**src/rtl/vital_pkg.sv**
```systemverilog
// rtl/vital_pkg.sv - shared types and constants for the vital threshold checker
package vital_pkg;

  localparam int SLICE_W = 3;

  typedef enum logic [1:0] {
    S_IDLE   = 2'd0,
    S_CMP_LO = 2'd1,
    S_CMP_HI = 2'd2,
    S_DONE   = 2'd3
  } vtc_state_t;

  typedef struct packed {
    logic l;
    logic e;
    logic g;
  } casc_t;

  localparam casc_t CASC_INIT = '{l: 1'b0, e: 1'b1, g: 1'b0};

endpackage

```
**src/rtl/vital_threshold_checker_cmp3_slice.sv**
```systemverilog
// rtl/vital_threshold_checker_cmp3_slice.sv - 3-bit cascadable magnitude comparator slice
module cmp3_slice
  import vital_pkg::*;
(
  input  logic [SLICE_W-1:0] i_a,
  input  logic [SLICE_W-1:0] i_b,
  input  logic               i_l,
  input  logic               i_e,
  input  logic               i_g,
  output logic               o_lt,
  output logic               o_et,
  output logic               o_gt
);

  // Local difference wins; on equality the lower-order verdict passes through
  always_comb begin
    o_lt = i_l;
    o_et = i_e;
    o_gt = i_g;
    if (i_a > i_b) begin
      o_lt = 1'b0;
      o_et = 1'b0;
      o_gt = 1'b1;
    end else if (i_a < i_b) begin
      o_lt = 1'b1;
      o_et = 1'b0;
      o_gt = 1'b0;
    end
  end

endmodule

```
**config.mk**
```make
export PLATFORM = asap7
export DESIGN_NAME = cmp3_slice
export DESIGN_NICKNAME = d
export VERILOG_FILES = /design/src/rtl/vital_pkg.sv /design/src/rtl/vital_threshold_checker_cmp3_slice.sv
export SDC_FILE = /design/constraint.sdc
export NUM_CORES = 1
export LEC_CHECK = 0
export ABC_AREA = 1
export ABC_CLOCK_PERIOD_IN_PS = 80
export BUFFER_PORTS_ARGS = -buffer_cell BUFx4_ASAP7_75t_R
export CAP_MARGIN = 20
export CORE_AREA = 1 1 5.1 5.3
export CORNER = TC
export DETAILED_ROUTE_END_ITERATION = 10
export DIE_AREA = 0 0 6.1 6.3
export GPL_TIMING_DRIVEN = 0
export RECOVER_POWER = 25
export SYNTH_ARGS = -nofsm -noshare
export SYNTH_HDL_FRONTEND = slang
export SYNTH_SLANG_ARGS = --single-unit
```
**constraint.sdc**
```tcl
# times in ps, capacitances in fF
create_clock -name vclk -period 80
set_input_delay 8 -clock vclk [all_inputs]
set_output_delay 8 -clock vclk [all_outputs]
set_load 0.5 [all_outputs]
```
==> results of run 1 <==
==> logic make-up (layout without fill, tap and decap cells) <==
logic type             after synthesis  in the layout
buffers and inverters                8             22
AO/OA/AOI/OAI                        8              8
AND/OR/NAND/NOR                     13             13
==> per-layer routing <==
metal	vias up	GRT usage	share of wire
M5	0	0.00435	0.034
M1	118	-	-
M4	4	0.0103	0.14
M7	-	0	0
M6	0	0	0
M2	130	0.0448	0.36
M3	16	0.0415	0.44
==> worst max-delay path, delay by kind of cell <==
family | cells | cell delay, ps
buffers and inverters | 3 | 41
AO/OA/AOI/OAI | 2 | 37
AND/OR/NAND/NOR | 2 | 23
==> cell usage in the layout, fill, tap and decap left out <==
cell	Yosys	routed
NAND2x2	3	5
OAI21x1	4	4
BUFx4f	0	4
NOR2x2	2	3
BUFx6f	0	3
BUFx4	0	3
INVx1	4	2
INVx4	1	2
AOI22x1	2	2
NAND2x1	4	2
NOR2x1	3	2
BUFx12f	0	2
BUFx3	0	2
INVx5	0	1
INVx8	0	1
INVx2	1	1
INVx3	2	1
NAND3x2	1	1
OAI22x1	1	1
AOI21x1	1	1
==> per-stage QoR <==
| step | util | std cells | hold WS [ps] |
|---|---|---|---|
| global placement | 0.324 | 71 | 74.5 |
| global route | 0.381 | 73 | 70.7 |
| finish | 0.381 | 73 | 69.1 |
| detailed placement | 0.324 | 71 | 74.8 |
| CTS | 0.381 | 73 | 69.7 |
| floorplan | - | 29 | 29.7 |
==> how the worst max path moves through the flow <==
stage / to / start / depth (start not counted) / slack, ps
finish: o_gt / i_b[1] / 7 / -38
global route: o_gt / i_b[1] / 7 / -43
CTS: o_et / i_b[1] / 6 / -42
detailed placement: o_et / i_a[1] / 7 / -61
global placement: o_et / i_b[1] / 7 / -61
floorplan: o_et / i_b[2] / 5 / 0.1
==> Yosys cell counts <==
master,count
INVx4,1
NOR2x2,2
OAI22x1,1
INVx2,1
NAND3x2,1
INVx1,4
AOI21x1,1
NAND2x2,3
NAND2x1,4
AOI22x1,2
INVx3,2
OAI21x1,4
NOR2x1,3
==> what timing repair did <==
item                                    4_1_cts  5_1_grt
setup buffers                                 2        0
resized for setup                            27        0
endpoints found under the setup margin        3        3
pin swaps                                    15        9
==> power by group <==
group          internal, mW  total (mW)  switching [mW]
clock                     0           0               0
combinational        0.0396      0.0768          0.0372
sequential                0           0               0
==> layout make-up <==
cell class | instances | area (um2)
tap | 30 | 0.875
timing repair buffer | 14 | 1.91
fill | 99 | 10.1
inverter | 8 | 0.642
multi-input combinational | 21 | 2.83
==> results.yml, run 1 <==
global_route:
  grt_pass1_vias: 298
  grtUsageTotal: 0.0207
  gr-total-overflow: 0
  grt_pass1_wl_um: 107
  grt_max_degree: 6
floorplan:
  die_y_um: 6.30
  die_x_um: 6.10
  die-area_um2: 38.4
  io_pins: 12
  fp-row-count: 15
  core_um2: 16.4
  initial_core_util: 0.190
critical_path:
  worst-path-max-fanout: 4
  critPathLaunchType: "input port"
  slowest_delay_ps: 22
  worstSetupPathType: "in -> out"
  crit_path_cell_trace: "BUFx12f > INVx8 > NAND2x2 > NAND2x2 > OAI21x1 > OAI21x1 > BUFx4f"
  cp.required_ps: 72
  cp-end-kind: "output pin"
  crit_slowest_cell: "OAI21x1"
  arrival_ps: 110
finish:
  area_growth_pct: 100
  diodes: 0
  drive_above_1_share: 0.674
  n_clock_buffer: 0
  seq_cells: 0
  seqCellArea_um2: 0
  design_area_um2: 6.25
  num-nets-final: 54
timing:
  worst_slack_ps: -38.1
  worst_pin_slew_ps: 52.1
  max-slew-margin-rel: 0.837
  fin_crit_sh: 1.48
  hold_viol_final: 0
  min_period_ps: 118
  final_max_slew_viol_count: 0
  finalSetupViolCount: 3
  fmax_ghz: 8.46
  setup_tns_ps: -111
  rsz0062_at_grt: "yes"
detailed_routing:
  via_count: 268
  drc: 0
  drt-total-wl_um: 59
  wl_m3_um: 26
  antenna_left: 0
  drt_iter0_drc: 1
  drtPass1Iterations: 2
  wire_per_inst_um: 0.808
  viasPerCell: 3.67
  m4_length_um: 8
  wl_m2_um: 21
pwr:
  power_leakage_nw: 5.31
  ir_worst_vdd_mv: 2.29
  powerDensity_nw_per_um2: 12300
  power.total_uw: 76.8
worst_hold_path:
  hp-start: "i_l"
  hold_path.class: "in -> out"
  holdPathEnd: "o_lt"
  hold_depth: 4
synth:
  synth_comb_area_leader: "simple AND/OR/NAND/NOR gates"
  post-synth-top-area-cell: "OAI21x1"
  yosys.area_share.simple: 0.523
  syn_nets: 38
  synth_area_leaders: "OAI21x1, NAND2x2, NAND2x1"
  synth_xor_area_frac: 0
  synth_area_per_cell_um2: 0.108
  synthAdderAreaFrac: 0
  ys_warn_count: 1
  yosys.area.top_type_share: 0.150
  ys_seq_area_frac: 0
  synth_compound_area_frac: 0.327
  synth_cell_types: 13
  syn_area_um2: 3.12
  synthCells: 29
place:
  hpwl_um: 51.4
  portBuffers: 12
  pre_cts_slack_ps: -61.3
  place_area_um2: 5.31
  routabilityCongestion: 0.457
flow_run:
  maxCapViolations: 0
run_status:
  violations: "setup timing"
  status: "complete, but fails checks"
clocking:
  holdBufCountCts: 0
(Power assumes the default switching activity.)
==> run 2: changes to the inputs <==
Settings changed: CORE_AREA 1 1 5.1 5.3 to 2 2 6.1 6.3, DIE_AREA 0 0 6.1 6.3 to 0 0 8.1 8.3, TNS_END_PERCENT set to 30.
==> run 2 against run 1 <==
  * The flow still finishes with violations (setup timing)
  * Worst hold slack worse by 0.057 ps
  * Maximum frequency up 0.36%
  * Worst setup slack better by 0.43 ps
==> results.yml, run 2 (same netlist as run 1, synthesis figures left out) <==
detailed_routing:
  antenna_left: 0
  wl_m2_um: 24
  drc: 0
  via_count: 270
  wire_per_inst_um: 0.889
  drt_iter0_drc: 0
  wl_m3_um: 28
  drt-total-wl_um: 64
  viasPerCell: 3.75
  drtPass1Iterations: 1
  m4_length_um: 5
pwr:
  power_frac_seq: 0
  switching_power_uw: 37.3
  p_int_uw: 38.4
  power_leakage_nw: 5.20
  combPwrFrac: 1.000
  power.total_uw: 75.7
  switching_share: 0.493
  ir_worst_vdd_mv: 2.06
  clkPwrFrac: 0
  powerDensity_nw_per_um2: 12200
critical_path:
  critPathBufInv: 3
  cp.depth: 6
  worstSetupPathType: "in -> out"
  cp.required_ps: 72
  slowest_delay_ps: 29
  arrival_ps: 110
  crit_path_cell_trace: "BUFx12f > INVx8 > AOI22x1 > NAND2x1 > OAI21x1 > BUFx4f"
  worst-path-max-fanout: 4
  crit_slowest_cell: "AOI22x1"
  critPathLaunchType: "input port"
  cp-end-kind: "output pin"
  cp_top_family: "compound AO/OA/AOI/OAI gates"
timing:
  max-slew-margin-rel: 0.838
  fin_crit_sh: 1.47
  finalSetupViolCount: 3
  worst_pin_slew_ps: 51.9
  fmax_ghz: 8.49
  hold_viol_final: 0
  setup_tns_ps: -111
  min_period_ps: 118
  rsz0062_at_grt: "yes"
  whs_ps: 69.0
  worst_slack_ps: -37.7
  final_max_slew_viol_count: 0
global_route:
  grt_pass1_vias: 295
  gr-total-overflow: 0
  top_usage_layer: "M2"
  grt_max_degree: 6
  grtUsagem3: 0.0255
  grt_pass1_wl_um: 129
  grt_use_m2: 0.0294
  grt_use_m4: 0.00540
  grtUsageTotal: 0.0136
finish:
  n_clock_buffer: 0
  diodes: 0
  seqCellArea_um2: 0
  num-nets-final: 53
  stdcell_count: 72
  seq_cells: 0
  area_growth_pct: 98.1
  drive_above_1_share: 0.667
  final_cell_mix: "NAND2x2, BUFx4f, OAI21x1"
  design_area_um2: 6.18
  post-route-util: 0.382
clocking:
  holdBufCountCts: 0
run_status:
  status: "complete, but fails checks"
  violations: "setup timing"
floorplan:
  io_pins: 12
  initial_core_util: 0.193
  core_um2: 16.2
  fp-row-count: 15
  die_y_um: 8.30
  die_x_um: 8.10
  die-area_um2: 67.2
worst_hold_path:
  hold_path.class: "in -> out"
  hold_depth: 4
place:
  pre_cts_slack_ps: -61.5
  place_area_um2: 5.29
  portBuffers: 12
  dp.cells: 71
  routabilityCongestion: 0.471
  hpwl_um: 62.8
flow_run:
  maxCapViolations: 0
run 2: cell types whose count changed in the layout (fill, tap and decap cells not counted):
cell    before  now
BUFx3        2    1
BUFx4f       4    5
INVx8        1    2
INVx5        1    0
BUFx6f       3    2
run 2: final cells by class:
cell class | count | area (um2)
inverters | 8 | 0.685
well taps | 30 | 0.875
fillers | 88 | 10.0
repair buffers | 13 | 1.79
multi-input cells | 21 | 2.83
run 2: final timing paths:
path	from	endpoint	slack, ps
worst max-delay path	i_b[1]	o_lt	-38
worst min-delay path	i_g	o_gt	69
run 2: repair_timing:
item | 4_1_cts | 5_1_grt
setup buffers | 1 | 0
endpoints found under the setup margin | 3 | 3
pin swaps | 14 | 10
endpoints found under the hold margin | 0 | 0
gates resized for setup | 29 | 0
run 2: power groups by stage:
stage	Combinational (mW)	Clock (mW)	Sequential [mW]
2_1_floorplan	0.0348	0	0
3_3_place_gp	0.0628	0	0
3_5_place_dp	0.0630	0	0
4_1_cts	0.0771	0	0
5_1_grt	0.0797	0	0
6_report	0.0757	0	0
run 2: metal layers:
layer | vias to the layer above | part of all wire
M1 | 116 | -
M2 | 132 | 0.38
M3 | 16 | 0.44
M4 | 6 | 0.078
M5 | 0 | 0.078
M6 | 0 | 0
M7 | - | 0
==> run 3: changes to the inputs <==
Settings changed: PLACE_DENSITY set to 0.52.
==> run 3 against run 2 <==
  * The run still ends with setup timing unresolved
  * Global-route usage fell by 0.16 points
  * Cell area unchanged
  * First-iteration DRC count unchanged
  * Worst setup slack got worse by 0.68 ps
  * Core utilization did not move
  * Critical endpoint unchanged
==> results.yml, run 3 (same netlist as run 1, synthesis figures left out) <==
run_status:
  status: "complete, but fails checks"
  violations: "setup timing"
worst_hold_path:
  hold_path.class: "in -> out"
  holdPathEnd: "o_gt"
  hp-start: "i_g"
  hold_depth: 4
detailed_routing:
  viasPerCell: 3.60
  wire_per_inst_um: 0.861
  via_count: 259
  drtPass1Iterations: 1
  drt_iter0_drc: 0
  antenna_left: 0
  drt-total-wl_um: 62
  drc: 0
timing:
  finalSetupViolCount: 3
  fin_crit_sh: 1.48
  hold_viol_final: 0
  rsz0062_at_grt: "yes"
  whs_ps: 69.2
  fmax_ghz: 8.45
  min_period_ps: 118
  worst_slack_ps: -38.4
  max-slew-margin-rel: 0.838
  setup_tns_ps: -111
  final_max_slew_viol_count: 0
  worst_pin_slew_ps: 52.0
finish:
  stdcell_count: 72
  seqCellArea_um2: 0
  area_growth_pct: 98.1
  final_cell_mix: "NAND2x2, BUFx4f, OAI21x1"
  num-nets-final: 53
  n_clock_buffer: 0
  seq_cells: 0
  diodes: 0
  design_area_um2: 6.18
  drive_above_1_share: 0.667
place:
  place_area_um2: 5.29
  hpwl_um: 63.9
  routabilityCongestion: 0.480
  pre_cts_slack_ps: -61.8
  portBuffers: 12
  dp.cells: 71
global_route:
  grt_use_m4: 0.00600
  grt_pass1_vias: 272
  top_usage_layer: "M2"
  grtUsagem3: 0.0223
  grt_use_m2: 0.0258
  grtUsageTotal: 0.0120
  grt_max_degree: 6
  grt_pass1_wl_um: 114
  gr-total-overflow: 0
floorplan:
  fp-row-count: 15
  io_pins: 12
  initial_core_util: 0.193
  die-area_um2: 67.2
  die_y_um: 8.30
  core_um2: 16.2
  die_x_um: 8.10
pwr:
  power_frac_seq: 0
  clkPwrFrac: 0
  combPwrFrac: 1.000
  p_int_uw: 38.5
  power_leakage_nw: 5.19
  switching_share: 0.491
  ir_worst_vdd_mv: 2.02
  powerDensity_nw_per_um2: 12200
  switching_power_uw: 37.1
clocking:
  holdBufCountCts: 0
critical_path:
  worstSetupPathType: "in -> out"
  critPathLaunchType: "input port"
  cp.required_ps: 72
  worst-path-max-fanout: 3
  slowest_delay_ps: 18
  critPathBufInv: 3
  crit_path_cell_trace: "BUFx4f > INVx4 > NOR2x2 > NAND2x2 > NAND2x1 > OAI21x1 > BUFx4f"
  arrival_ps: 110
  cp-end-kind: "output pin"
  crit_slowest_cell: "BUFx4f"
  critPathMostFrequentCell: "BUFx4f"
  cp_top_family: "buffers and inverters"
flow_run:
  maxCapViolations: 0
-- run 3: what timing repair did --
action,4_1_cts,5_1_grt
pin swaps,13,7
gates resized for setup,29,0
setup endpoints to repair,3,3
setup buffers,1,0
-- run 3: how the worst max path moves through the flow --
stage	startpoint	to	slack, ps	cells past startpoint
4_1_cts	i_b[1]	o_et	-43	6
5_1_grt	i_b[1]	o_lt	-44	6
3_3_place_gp	i_b[1]	o_lt	-62	6
2_1_floorplan	i_b[2]	o_et	-0.6	5
6_report	i_a[0]	o_lt	-38	7
3_5_place_dp	i_b[1]	o_lt	-62	6
-- run 3: area by class of cell --
type                       count  area, um2
fill                          92       10.0
inverter                       8      0.685
timing repair buffer          13       1.79
multi-input combinational     21       2.83
tap                           30      0.875
-- run 3: power groups by stage --
| stage | clock network [mW] | logic [mW] | registers, mW |
|---|---|---|---|
| floorplan | 0 | 0.0348 | 0 |
| global placement | 0 | 0.0629 | 0 |
| detailed placement | 0 | 0.0631 | 0 |
| CTS | 0 | 0.0771 | 0 |
| global route | 0 | 0.0794 | 0 |
| finish | 0 | 0.0757 | 0 |
-- run 3: per-layer routing --
metal	routed length (um)	part of all wire	up-vias
M7	0	0	-
M2	23	0.37	124
M5	5	0.081	0
M1	-	-	116
M4	6	0.097	7
M6	0	0	0
M3	26	0.42	12
-- run 3: metrics by stage --
stage	total power [mW]	util
after floorplan	0.0348	-
after global placement	0.0629	0.327
after detailed placement	0.0631	0.327
after CTS	0.0771	0.382
after global routing	0.0794	0.382
final	0.0757	0.382
